===== src/rtl/alu_pkg.sv =====
// alu_pkg: default operand-loader widths, beats per operand and the loader FSM states.
package alu_pkg;
   localparam int WORD_W_DEF = 32;
   localparam int OPND_W_DEF = 128;
   localparam int BEATS = OPND_W_DEF / WORD_W_DEF;
   typedef enum logic [1:0] {LOAD_A, LOAD_B, HOLD} state_t;
endpackage


===== src/rtl/beat_counter.sv =====
// beat_counter: modulo-N beat index; wrap flags the accepted beat that completes an operand.
module beat_counter #(
   parameter int N = 4,
   parameter int CW = $clog2(N)
) (
   input  logic          clk,
   input  logic          rst,
   input  logic          inc,
   output logic [CW-1:0] cnt,
   output logic          wrap
);
   assign wrap = inc && cnt == CW'(N - 1);
   always_ff @(posedge clk or posedge rst)
      if (rst) cnt <= '0;
      else if (inc) cnt <= wrap ? '0 : cnt + 1'b1;
endmodule


===== src/rtl/operand_loader.sv =====
// operand_loader: assembles two OPND_W operands from WORD_W beats and holds them for the ALU.
// Optional beat parity checking is enabled by defining OPERAND_LOADER_PARITY_EN.
module operand_loader
   import alu_pkg::*;
#(
   parameter int WORD_W = WORD_W_DEF,
   parameter int OPND_W = OPND_W_DEF
) (
   input  logic              clk,
   input  logic              rst,
   input  logic [WORD_W-1:0] in_data,
   input  logic              in_valid,
   output logic              in_ready,
   input  logic              in_parity,
   output logic [OPND_W-1:0] out_a,
   output logic [OPND_W-1:0] out_b,
   output logic              out_valid,
   input  logic              out_ready,
   output logic              par_err
);
   localparam int NB = OPND_W / WORD_W;
   localparam int CW = $clog2(NB);
   state_t state, state_nx;
   logic [CW-1:0] cnt;
   logic wrap, accept;
   assign in_ready = state != HOLD;
   assign out_valid = state == HOLD;
   assign accept = in_valid && in_ready;
   beat_counter #(.N(NB), .CW(CW)) u_cnt (
      .clk(clk),
      .rst(rst),
      .inc(accept),
      .cnt(cnt),
      .wrap(wrap)
   );
   always_comb begin
      state_nx = state;
      case (state)
         LOAD_A:  state_nx = wrap ? LOAD_B : LOAD_A;
         LOAD_B:  state_nx = wrap ? HOLD : LOAD_B;
         HOLD:    state_nx = out_ready ? LOAD_A : HOLD;
         default: state_nx = LOAD_A;
      endcase
   end
   always_ff @(posedge clk or posedge rst)
      if (rst) begin
         state <= LOAD_A;
         out_a <= '0;
         out_b <= '0;
      end else begin
         state <= state_nx;
         if (accept && state == LOAD_A) out_a[WORD_W*int'(cnt) +: WORD_W] <= in_data;
         if (accept && state == LOAD_B) out_b[WORD_W*int'(cnt) +: WORD_W] <= in_data;
      end
`ifdef OPERAND_LOADER_PARITY_EN
   logic bad;
   assign bad = ^in_data ^ in_parity;
   // beat 0 of A starts a fresh frame, so it overwrites rather than accumulates
   always_ff @(posedge clk or posedge rst)
      if (rst) par_err <= 1'b0;
      else if (accept) par_err <= (state == LOAD_A && cnt == '0) ? bad : (par_err | bad);
`else
   logic unused_parity;
   assign unused_parity = in_parity;
   assign par_err = 1'b0;
`endif
endmodule

===== config.mk =====
export PLATFORM = asap7
export DESIGN_NAME = operand_loader
export DESIGN_NICKNAME = d
export VERILOG_FILES = /design/src/rtl/alu_pkg.sv /design/src/rtl/beat_counter.sv /design/src/rtl/operand_loader.sv
export SDC_FILE = /design/constraint.sdc
export NUM_CORES = 1
export LEC_CHECK = 0
export BUFFER_PORTS_ARGS = -buffer_cell BUFx2_ASAP7_75t_R
export CAP_MARGIN = 5
export CELL_PAD_IN_SITES_DETAIL_PLACEMENT = 0
export CELL_PAD_IN_SITES_GLOBAL_PLACEMENT = 1
export CORE_MARGIN = 0.5
export CORE_UTILIZATION = 35
export CORNER = BC
export CTS_CLUSTER_DIAMETER = 5
export DETAILED_ROUTE_END_ITERATION = 10
export HOLD_SLACK_MARGIN = 3.0
export PLACE_DENSITY_LB_ADDON = 0.3
export SLEW_MARGIN = 20
export SYNTH_ARGS = -nofsm -noshare
export SYNTH_HDL_FRONTEND = slang
export SYNTH_HIERARCHICAL = 1
export SYNTH_MINIMUM_KEEP_SIZE = 0
export SYNTH_SLANG_ARGS = --single-unit

===== constraint.sdc =====
# times in ps, capacitances in fF
create_clock -name clk -period 630 [get_ports clk]
set_input_delay 31.5 -clock clk [delete_from_list [all_inputs] [get_ports clk]]
set_output_delay 31.5 -clock clk [all_outputs]
set_load 5 [all_outputs]

### Word-level counts from Yosys, hierarchy flattened

Cells that the tools add are included.

| word-level totals | value |
|---|---|
| register bits after elaboration | 260 |
| input port bits | 37 |
| output and inout bits | 259 |
| logic and storage cells | 24 |

| operators by class | value |
|---|---|
| reduce and logical (&&, ||, !) cells | 5 |
| equality and inequality tests | 4 |
| add/subtract/negate cells | 2 |
| muxes and demuxes | 7 |
| shifts and indexed selects | 2 |

Operators with widths:

| operator | count |
|---|---|
| $bwmux W128 | 2 |
| $shift A32 B33 Y128 const A | 1 |
| $shiftx A32 B33 Y128 | 1 |
| $neg A7 Y33 | 1 |
| $mux W2 | 3 |
| $pmux W2 S3 | 1 |
| $eq A2 B2 Y1 const B | 2 |
| $logic_and A1 B1 Y1 | 4 |
| $add A2 B1 Y2 const B | 1 |
| $eq A2 B1 Y1 const B | 1 |
| $logic_not A2 Y1 | 1 |
| $ne A2 B2 Y1 const B | 1 |
| $mux W1 | 1 |

### Longest topological paths before layout

Gate-level depths: netlist of run 1.

| depth | value |
|---|---|
| word-level depth | 5 |
| gate-level depth with buffers | 7 |
| depth with buffers taken out | 7 |

### By module

The synthesis of run 1 kept the hierarchy.

By module, submodules not included:

| module | instances | area each (sq um) | seq. area each (sq um) | cells each |
|---|---|---|---|---|
| operand_loader | 1 | 168.807 | 97.803 | 1107 |
| beat_counter | 1 | 1.589 | 0.758 | 10 |

### Worst setup path before layout of run 1

No wires, ideal clock.

| timing path | value |
|---|---|
| kind | reg2reg |
| start | register state[0] |
| end | register state[0] |
| arrival time | 199.9 ps |
| stages on the path, launching flop included | 8 |
| data required time | 615.4 ps |
| slack | 415.5 ps |
| period minus slack after synthesis | 214.5 ps |
| setup time | 14.6 ps |
| path buffers | 0 |
| cell sequence | DFFASRHQNx1 -> INVx3 -> NOR2x1 -> INVx1 -> AND2x2 -> AND3x4 -> XNOR2x2 -> AND2x2 |

| on the way | value |
|---|---|
| elaborated cells between the ends (all ways) | 9 |
| those cells by class | eq/ne: 3; mux: 3; reduce/logical: 3 |

RTL lines:

| element | line | RTL |
|---|---|---|
| from (decl) | operand_loader.sv:23 | `state_t state, state_nx;` |
| from (signal assigned) | operand_loader.sv:51 | `state <= state_nx;` |
| $eq A2 B2 Y1 | -- |  |
| net out_valid | operand_loader.sv:17 | `output logic out_valid,` |
| $pmux W2 S3 | operand_loader.sv:38 | `case (state)` |
| net state_nx[0] | operand_loader.sv:23 |  |

The timed path passes the listed nets, and every way through them passes these cells.
A chain may end at the register's enable or synchronous reset.

### Worst setup path after layout of run 1

| timing path | value |
|---|---|
| start | register state[0] |
| end | register out_b[117] |

| on the way | value |
|---|---|
| word-level cells in the longest chain between the ends | 3 |
| elaborated cells between the ends (all ways) | 4 |
| those cells by class | eq/ne: 2; reduce/logical: 2 |

Ends and longest elaborated chain:

| element | line | RTL |
|---|---|---|
| $ne A2 B2 Y1 | operand_loader.sv:26 | `assign in_ready = state != HOLD;` |
| $logic_and A1 B1 Y1 | operand_loader.sv:28 | `assign accept = in_valid && in_ready;` |
| $logic_and A1 B1 Y1 (*) | operand_loader.sv:53 | `if (accept && state == LOAD_B) out_b[WORD_W*int'(cnt) +: WORD_W] <= in_data;` |
| to (signal, indexed assignment) | operand_loader.sv:53 |  |
| to (decl) | operand_loader.sv:16 | `output logic [OPND_W-1:0] out_b,` |

Every way passes the cells marked *; elsewhere a longest branch is shown, timed or not.

==> flow_metrics.env, run 1 <==
export IMPL_dr_pass1_iters=4
export IMPL_ir_drop_v=0.00903
export IMPL_coreArea_sq_um=481
export IMPL_yosysTopAreaCell="DFFASRHQNx1"
export IMPL_outcome="complete, no violations"
export IMPL_reg2reg_slack_ps=354
export IMPL_maxCapViolations=0
export IMPL_clk_latency_ps=67
export IMPL_fin_setup_tns_ps=0
export IMPL_path_clk_slew_ps=8
export IMPL_grt_use_m2=0.212
export IMPL_gr_total_overflow=0
export IMPL_io_buffer_count=293
export IMPL_cp_arrival_ps=326
export IMPL_layout_nets=1782
export IMPL_cts_buffer_depth=3
export IMPL_reg2reg_to="out_b[117]"
export IMPL_critical_path_max_fanout=49
export IMPL_ios=296
export IMPL_min_to="out_a[110]"
export IMPL_die_h_um=23.1
export IMPL_r2r_start="state[0]"
export IMPL_post_cts_repair_setup_buffers=0
export IMPL_gp_congestion=0.549
export IMPL_wl_m2_mm=1.56
export IMPL_cts_sinks=260
export IMPL_cp_start_kind="flop"
export IMPL_drive_gt1_frac=0.395
export IMPL_diodes=0
export IMPL_relSlewSlack=0.262
export IMPL_use_m3=0.176
export IMPL_vias=11700
export IMPL_multi_input_area_sq_um=51.6
export IMPL_drv_slew=0
export IMPL_synth_distinct_cells=22
export IMPL_drt_wl_total_mm=4.00
export IMPL_required_ps=681
export IMPL_areaGrowthSynthToFinish_pct=31.9
export IMPL_endpoint_kind="flop"
export IMPL_cts_resized_gates=0
export IMPL_seq_area_frac_synth=0.578
export IMPL_syn_area_per_cell_sq_um=0.153
export IMPL_rsz0062_at_grt="no"
export IMPL_numCtsBuffers=40
export IMPL_register_area_sq_um=98.6
export IMPL_place_hpwl_mm=2.64
export IMPL_skew_ps=4.47
export IMPL_ant_nets=0
export IMPL_grt_use_total=0.0905
export IMPL_fin_crit_ps=276
export IMPL_finalSetupViolCount=0
export IMPL_netlist_area_sq_um=170
export IMPL_synth_top_area_share=0.578
export IMPL_htreeDepth=2
export IMPL_final_util=0.467
export IMPL_die_w_um=23.1
export IMPL_clockRootBuffer="BUFx8"
export IMPL_holdPathStages=4
export IMPL_use_m4=0.0376
export IMPL_fill_cells=2524
export IMPL_hold_class="input port to flop"
export IMPL_die_area_sq_um=532
export IMPL_period_share=0.438
export IMPL_tritoncts="built"
export IMPL_viasPerCell=6.04
export IMPL_grt_busiest_layer="M2"
export IMPL_hold_viol_final=0
export IMPL_drc=0
export IMPL_route_m3_wl_mm=1.86
export IMPL_avgRoutedWirePerCell_um=2.06
export IMPL_synth_seq_cells=260
export IMPL_ys_warn_count=33
export IMPL_worstSetupPathType="flop to flop"
export IMPL_grt_pass1_wl_mm=6.04
export IMPL_reg2reg_depth=4
export IMPL_initial_core_util=0.355
export IMPL_rows=81
export IMPL_synth_cells=1117
export IMPL_clock_fmax_ghz=3.62
export IMPL_worst_pin_slew_ps=236
export IMPL_holdCritStartpoint="in_data[14]"
export IMPL_grt_max_degree=84
export IMPL_wl_m4_um=436
export IMPL_grt_pass1_vias=10900
export IMPL_first_iter_violations=290
export IMPL_cellPowerDensity_mw_per_mm2=19100
export IMPL_yosys_top_cells_area="DFFASRHQNx1, AO21x2, NOR2x1"
export IMPL_p_leak_nw=102
## Yosys cell counts
library cell,count
INVx1,262
DFFASRHQNx1,260
NOR2x1,256
AO21x2,223
AO21x1,33
BUFx12f,24
BUFx3,24
BUFx6f,9
AND5x1,8
INVx2,3
AND2x2,2
TIEHIx1,2
XNOR2x2,2
AND3x1,1
AND3x4,1
AOI21x1,1
BUFx2,1
INVx3,1
NAND2x1,1
NOR2x2,1
OA21x2,1
TIELOx1,1
## critical path, cell delays in order, from the launching register on
cell	delay, ps
DFFASRHQNx1	62
INVx3	20
AND5x2	79
BUFx3	45
AO21x2	22
## metrics by stage
stage                     total power (W)  instances  cell area [sq um]  hold slack [ps]  setup WS [ps]
after detailed placement          0.00326       1780                200             35.5            355
final                             0.00428       1937                225             8.33            354
after CTS                         0.00429       1931                223             5.57            350
after global routing              0.00442       1937                225             5.58            343
after floorplan                   0.00284       1375                182             18.4            107
after global placement            0.00326       1780                200             35.5            358
## where the power goes
group          switching (W)  internal (W)  total, W
clock network       0.000332      0.000680   0.00101
registers           0.000246       0.00110   0.00134
logic                0.00108      0.000850   0.00193
## cell families (layout without fill, tap and decap cells)
logic type | count (synthesis) | count (layout) | share of synthesized area
compound gates | 258 | 258 | 0.152
flops | 260 | 260 | 0.578
xor+xnor | 2 | 2 | 0.00188
simple gates | 270 | 270 | 0.141
other cells | 3 | 261 | 0.000770
buf+inv | 324 | 724 | 0.126
## cell usage in the layout (no fill, tap or decap)
master	count
CKINVDCx6p67	1
AND5x2	8
NAND2x1	1
NOR2x2	1
AO21x1	33
DFFASRHQNx1	260
BUFx2	375
INVx2	3
BUFx12	7
AO21x2	223
BUFx16f	42
AND3x4	1
INVx4	5
BUFx8	9
BUFx6f	2
TIEHIx1	260
AND3x1	1
AOI21x1	1
INVx5	7
TIELOx1	1
INVx3	6
AND2x2	2
OA21x2	1
NOR2x1	256
BUFx3	6
XNOR2x2	2
INVx1	261
## layout make-up
type	count	share of cell area
multi-input cells	530	0.230
clock inverters	17	0.00798
flip-flops and latches	260	0.439
well taps	162	0.0210
clock buffers	55	0.0666
inverters	266	0.0522
tie cells	261	0.0508
repair buffers	386	0.133
## how the worst max path moves through the flow
stage | from | end | slack, ps
6_report | state[0] | out_b[117] | 354
4_1_cts | u_cnt/cnt[0] | out_a[76] | 350
3_5_place_dp | u_cnt/cnt[0] | out_a[76] | 355
3_3_place_gp | u_cnt/cnt[0] | out_a[77] | 358
5_1_grt | u_cnt/cnt[0] | out_a[27] | 343
2_1_floorplan | rst | out_a[0] | 107
## metal layers
metal	up-vias	share of wire
M1	4331	-
M2	6420	0.39
M3	735	0.47
M4	208	0.11
M5	0	0.035
M6	0	0
M7	-	0
## what timing repair did
| item | CTS | global route |
|---|---|---|
| hold endpoints to repair | 306 | 0 |
| hold buffers | 79 | 0 |
| endpoints found under the setup margin | 0 | 0 |
## registers in the layout (all words and copies together), names as in the netlist
name and count:
state 2, out_a 128, out_b 128, u_cnt/cnt 2
(Power assumes the default switching activity.)
==> run 2, diff against run 1 <==
- clock period: 630 -> 280 ps (I/O delays scaled with it)
==> flow_metrics.env, run 2 (same netlist as run 1, synthesis figures left out) <==
export IMPL_crit_end="out_a[16]"
export IMPL_cellPowerDensity_mw_per_mm2=42500
export IMPL_die_area_sq_um=532
export IMPL_grt_pass1_vias=11500
export IMPL_reg2reg_depth=7
export IMPL_ir_drop_v=0.0201
export IMPL_required_ps=342
export IMPL_holdWs_ps=5.40
export IMPL_r2r_start="u_cnt/cnt[0]"
export IMPL_layout_nets=1859
export IMPL_hold_class="input port to flop"
export IMPL_clockRootBuffer="BUFx8"
export IMPL_crit_start="u_cnt/cnt[0]"
export IMPL_cts_resized_gates=0
export IMPL_areaGrowthSynthToFinish_pct=34.6
export IMPL_gp_congestion=0.560
export IMPL_rows=81
export IMPL_drive_gt1_frac=0.420
export IMPL_grt_use_total=0.0935
export IMPL_reg2reg_slack_ps=44
export IMPL_finalPower_w=0.00976
export IMPL_numCtsBuffers=41
export IMPL_skew_ps=5.75
export IMPL_final_cell_mix="BUFx2, INVx1, DFFASRHQNx1, TIEHIx1, NOR2x1"
export IMPL_cp_start_kind="flop"
export IMPL_cp_arrival_ps=298
export IMPL_tritoncts="built"
export IMPL_path_clk_slew_ps=10
export IMPL_cts_buffer_depth=3
export IMPL_post_cts_repair_setup_buffers=0
export IMPL_worstSetupPathType="flop to flop"
export IMPL_final_util=0.477
export IMPL_maxCapViolations=0
export IMPL_initial_core_util=0.355
export IMPL_worst_pin_slew_ps=130
export IMPL_fin_crit_ps=236
export IMPL_period_share=0.842
export IMPL_hold_buffers=141
export IMPL_htreeDepth=2
export IMPL_ant_nets=0
export IMPL_io_buffer_count=293
export IMPL_grt_max_degree=53
export IMPL_wl_m2_mm=1.60
export IMPL_fin_setup_tns_ps=0
export IMPL_first_iter_violations=283
export IMPL_hold_viol_final=0
export IMPL_coreArea_sq_um=481
export IMPL_die_w_um=23.1
export IMPL_multi_input_area_sq_um=51.6
export IMPL_endpoint_kind="flop"
export IMPL_drc=0
export IMPL_rsz0062_at_grt="no"
export IMPL_fill_cells=2547
export IMPL_gr_total_overflow=0
export IMPL_diodes=0
export IMPL_clk_latency_ps=70
export IMPL_ios=296
export IMPL_reg2reg_to="out_a[16]"
export IMPL_cts_sinks=260
export IMPL_final_common_cell="BUFx2"
export IMPL_drt_wl_total_mm=4.10
export IMPL_drv_slew=0
export IMPL_critical_path_max_fanout=18
export IMPL_relSlewSlack=0.595
export IMPL_avgRoutedWirePerCell_um=2.04
export IMPL_p_leak_nw=105
export IMPL_finalSetupViolCount=0
export IMPL_reg_top3="out_a x128, out_b x128"
export IMPL_die_h_um=23.1
export IMPL_clock_fmax_ghz=4.24
export IMPL_dr_pass1_iters=4
export IMPL_route_m3_wl_mm=1.90
export IMPL_viasPerCell=6.04
export IMPL_vias=12200
export IMPL_grt_pass1_wl_mm=6.26
export IMPL_outcome="complete, no violations"
export IMPL_place_hpwl_mm=2.81
export IMPL_register_area_sq_um=98.6
export IMPL_wl_m4_um=446
[run 2: how the worst min path moves through the flow]
stage	depth (start not counted)	startpoint	endpoint	slack, ps
after global placement	2	rst	u_cnt/cnt[0]	22
final	5	in_data[31]	out_a[31]	5
after detailed placement	2	rst	u_cnt/cnt[0]	23
after global routing	5	in_data[28]	out_a[92]	4
after CTS	5	in_data[7]	out_b[103]	3
after floorplan	1	rst	u_cnt/cnt[0]	0.9
[run 2: critical path: stages (launching register included)]
cell and delay [ps]:
DFFASRHQNx1 45, INVx2 18, INVx1 22, AND5x2 59
BUFx6f 30, NOR2x1 9, AO21x2 18, BUFx2 13
[run 2: layer usage]
layer  share of wire  track usage  up-vias
M3              0.46        0.180      735
M1                 -            -     4485
M4              0.11       0.0424      209
M2              0.39        0.215     6730
M6                 0            0        0
M7                 0            0        -
M5             0.038       0.0247        0
[run 2: stage by stage]
stage          setup slack [ps]  area (sq um)  std cells
5_1_grt                    34.7           229       2014
3_3_place_gp               62.7           202       1800
3_5_place_dp               59.4           202       1800
6_report                   44.1           229       2014
2_1_floorplan              24.6           182       1375
4_1_cts                    44.1           229       2014
[run 2: power breakdown]
| part | total, W | switching (W) | internal (W) | leakage [nW] |
|---|---|---|---|---|
| Clock | 0.00229 | 0.000748 | 0.00154 | 16.1 |
| Sequential | 0.00303 | 0.000560 | 0.00247 | 30.2 |
| Combinational | 0.00444 | 0.00245 | 0.00199 | 58.7 |
| Total | 0.00976 | 0.00376 | 0.00600 | 105 |
[run 2: final cells by class]
class | instances | share of cell area
sequential | 260 | 0.430
inverter | 266 | 0.0513
clock buffer | 55 | 0.0658
tie | 261 | 0.0498
multi-input combinational | 530 | 0.225
clock inverter | 18 | 0.00686
tap | 162 | 0.0206
timing repair buffer | 462 | 0.151
==> run 3, diff against run 2 <==
- ABC_AREA: not set -> 1
- clock period: 280 -> 200 ps (I/O delays scaled with it)
==> flow_metrics.env, run 3 <==
export IMPL_clockRootBuffer="BUFx8"
export IMPL_rows=89
export IMPL_clock_fmax_ghz=5.11
export IMPL_synth_top_area_share=0.480
export IMPL_die_w_um=25.2
export IMPL_coreArea_sq_um=580
export IMPL_endpoint_kind="flop"
export IMPL_setup_slack_ps=4.23
export IMPL_layout_nets=2136
export IMPL_maxCapViolations=0
export IMPL_hold_class="input port to flop"
export IMPL_die_area_sq_um=636
export IMPL_areaGrowthSynthToFinish_pct=35.5
export IMPL_cts_buffer_depth=3
export IMPL_path_clk_slew_ps=8
export IMPL_synth_seq_cells=260
export IMPL_worstSetupPathType="flop to flop"
export IMPL_htreeDepth=2
export IMPL_final_cell_mix="BUFx2, INVx1, DFFASRHQNx1, TIEHIx1, OAI21x1"
export IMPL_drc=0
export IMPL_hold_viol_final=0
export IMPL_grt_max_degree=46
export IMPL_avgRoutedWirePerCell_um=2.40
export IMPL_netlist_area_sq_um=205
export IMPL_yosysTopAreaCell="DFFASRHQNx1"
export IMPL_diodes=0
export IMPL_finalSetupViolCount=0
export IMPL_crit_start="state[0]"
export IMPL_cellPowerDensity_mw_per_mm2=56500
export IMPL_tritoncts="built"
export IMPL_p_leak_nw=127
export IMPL_final_common_cell="BUFx2"
export IMPL_die_h_um=25.2
export IMPL_required_ps=256
export IMPL_drive_gt1_frac=0.319
export IMPL_synth_most_common_cell="INVx1"
export IMPL_crit_end="out_b[84]"
export IMPL_fin_crit_ps=196
export IMPL_drv_slew=0
export IMPL_clk_latency_ps=72
export IMPL_reg2reg_depth=8
export IMPL_yosys_top_cells_area="DFFASRHQNx1, OAI21x1, NOR3x1"
export IMPL_reg2reg_to="out_b[84]"
export IMPL_relSlewSlack=0.644
export IMPL_synth_cells=1355
export IMPL_grt_pass1_wl_mm=8.24
export IMPL_async_flop_share=1.00
export IMPL_dp_slack_ps=13.8
export IMPL_reg_top3="out_a x128, out_b x128"
export IMPL_dr_pass1_iters=4
export IMPL_grt_use_total=0.104
export IMPL_ant_nets=0
export IMPL_synth_top_cells_by_count="INVx1, DFFASRHQNx1, OAI21x1"
export IMPL_syn_area_per_cell_sq_um=0.152
export IMPL_cts_sinks=260
export IMPL_vias=15100
export IMPL_gr_total_overflow=0
export IMPL_first_iter_violations=235
export IMPL_ir_drop_v=0.0128
export IMPL_r2r_start="state[0]"
export IMPL_numCtsBuffers=49
export IMPL_cp_arrival_ps=252
export IMPL_initial_core_util=0.354
export IMPL_critical_path_max_fanout=25
export IMPL_ios=296
export IMPL_place_hpwl_mm=3.79
export IMPL_cp_start_kind="flop"
export IMPL_io_buffer_count=293
export IMPL_skew_ps=6.35
export IMPL_holdWs_ps=6.98
export IMPL_yosys_most_used_dff="DFFASRHQNx1"
export IMPL_viasPerCell=6.54
export IMPL_worst_pin_slew_ps=114
export IMPL_outcome="complete, no violations"
export IMPL_rsz0062_at_grt="yes"
export IMPL_reg2reg_slack_ps=4
export IMPL_ys_warn_count=33
export IMPL_seq_area_frac_synth=0.480
export IMPL_grt_pass1_vias=14000
export IMPL_gp_congestion=0.568
export IMPL_drt_wl_total_mm=5.55
export IMPL_period_share=0.979
export IMPL_synth_distinct_cells=27
## run 3: cell types whose count changed in the layout (fill, tap and decap cells not counted), moves of 22 or more
cell	before	now
OAI21x1	0	256
AO21x2	223	0
AOI21x1	1	129
NOR2x1	256	129
NOR3x1	0	123
BUFx2	437	471
AO21x1	33	1
BUFx3	18	50
INVx1	261	293
BUFx6f	10	32
## run 3: metrics by stage
step | area, sq um | TNS, ps | cells | util | power [W]
2_1_floorplan | 217 | 0 | 1613 | - | 0.00974
3_3_place_gp | 239 | 0 | 2025 | 0.413 | 0.0114
3_5_place_dp | 239 | 0 | 2025 | 0.413 | 0.0114
4_1_cts | 274 | 0 | 2289 | 0.472 | 0.0156
5_1_grt | 278 | -5.33 | 2315 | 0.480 | 0.0162
6_report | 278 | 0 | 2315 | 0.480 | 0.0157
## run 3: report_power, final
part           leakage (nW)  internal [W]  switching, W
sequential             30.4       0.00338      0.000281
clock                  20.9       0.00288       0.00113
combinational          76.1       0.00258       0.00547
total                   127       0.00884       0.00689
## run 3: per-layer routing
layer | wire (um) | track usage | up-vias | part of all wire
M1 | - | - | 5409 | -
M2 | 2070 | 0.234 | 8692 | 0.37
M3 | 2820 | 0.217 | 842 | 0.51
M4 | 512 | 0.0359 | 196 | 0.092
M5 | 148 | 0.0200 | 0 | 0.027
M6 | 0 | 0 | 0 | 0
M7 | 0 | 0 | - | 0
## run 3: final cells by class
| type | instances | area, sq um |
|---|---|---|
| Tie cell | 261 | 11.4 |
| Clock inverter | 12 | 1.05 |
| Clock buffer | 77 | 20.4 |
| Timing Repair Buffer | 562 | 47.5 |
| Tap cell | 178 | 5.19 |
| Sequential cell | 260 | 98.6 |
| Inverter | 304 | 13.8 |
| Multi-Input combinational cell | 661 | 80.3 |
| Fill cell | 2928 | 302 |
## run 3: logic make-up (layout without fill, tap and decap cells)
family                 Yosys count  after routing  synth area share
flip-flops                     260            260             0.480
other                            3            261          0.000639
AND/OR/NAND/NOR                273            273             0.167
buffers and inverters          431            955             0.132
AO/OA/AOI/OAI                  387            387             0.220
XOR/XNOR                         1              1          0.000781
## run 3: how the worst min path moves through the flow
stage	endpoint	depth (start not counted)	slack, ps	from
after global routing	out_b[106]	6	4	in_data[10]
after CTS	out_b[106]	6	4	in_data[10]
final	out_b[74]	6	7	in_data[10]
after global placement	state[1]	2	18	out_ready
after floorplan	u_cnt/cnt[0]	1	-3	rst
after detailed placement	state[1]	2	18	out_ready
## run 3: critical path: stages, from the launching register on
cell and delay (ps):
DFFASRHQNx1 49, INVx4 13, NAND3x2 19, BUFx6f 18, BUFx12f 19, NOR3x2 16
BUFx2 17, NOR2x1 6, BUFx2 13
## run 3: timing repair
| item | in CTS | in global routing |
|---|---|---|
| hold buffers | 174 | 0 |
| setup buffers | 1 | 23 |
| hold endpoints to repair | 519 | 0 |
| setup endpoints to repair | 2 | 35 |
| gates cloned | 0 | 3 |
| pin swaps | 0 | 9 |
| resized for setup | 1 | 27 |
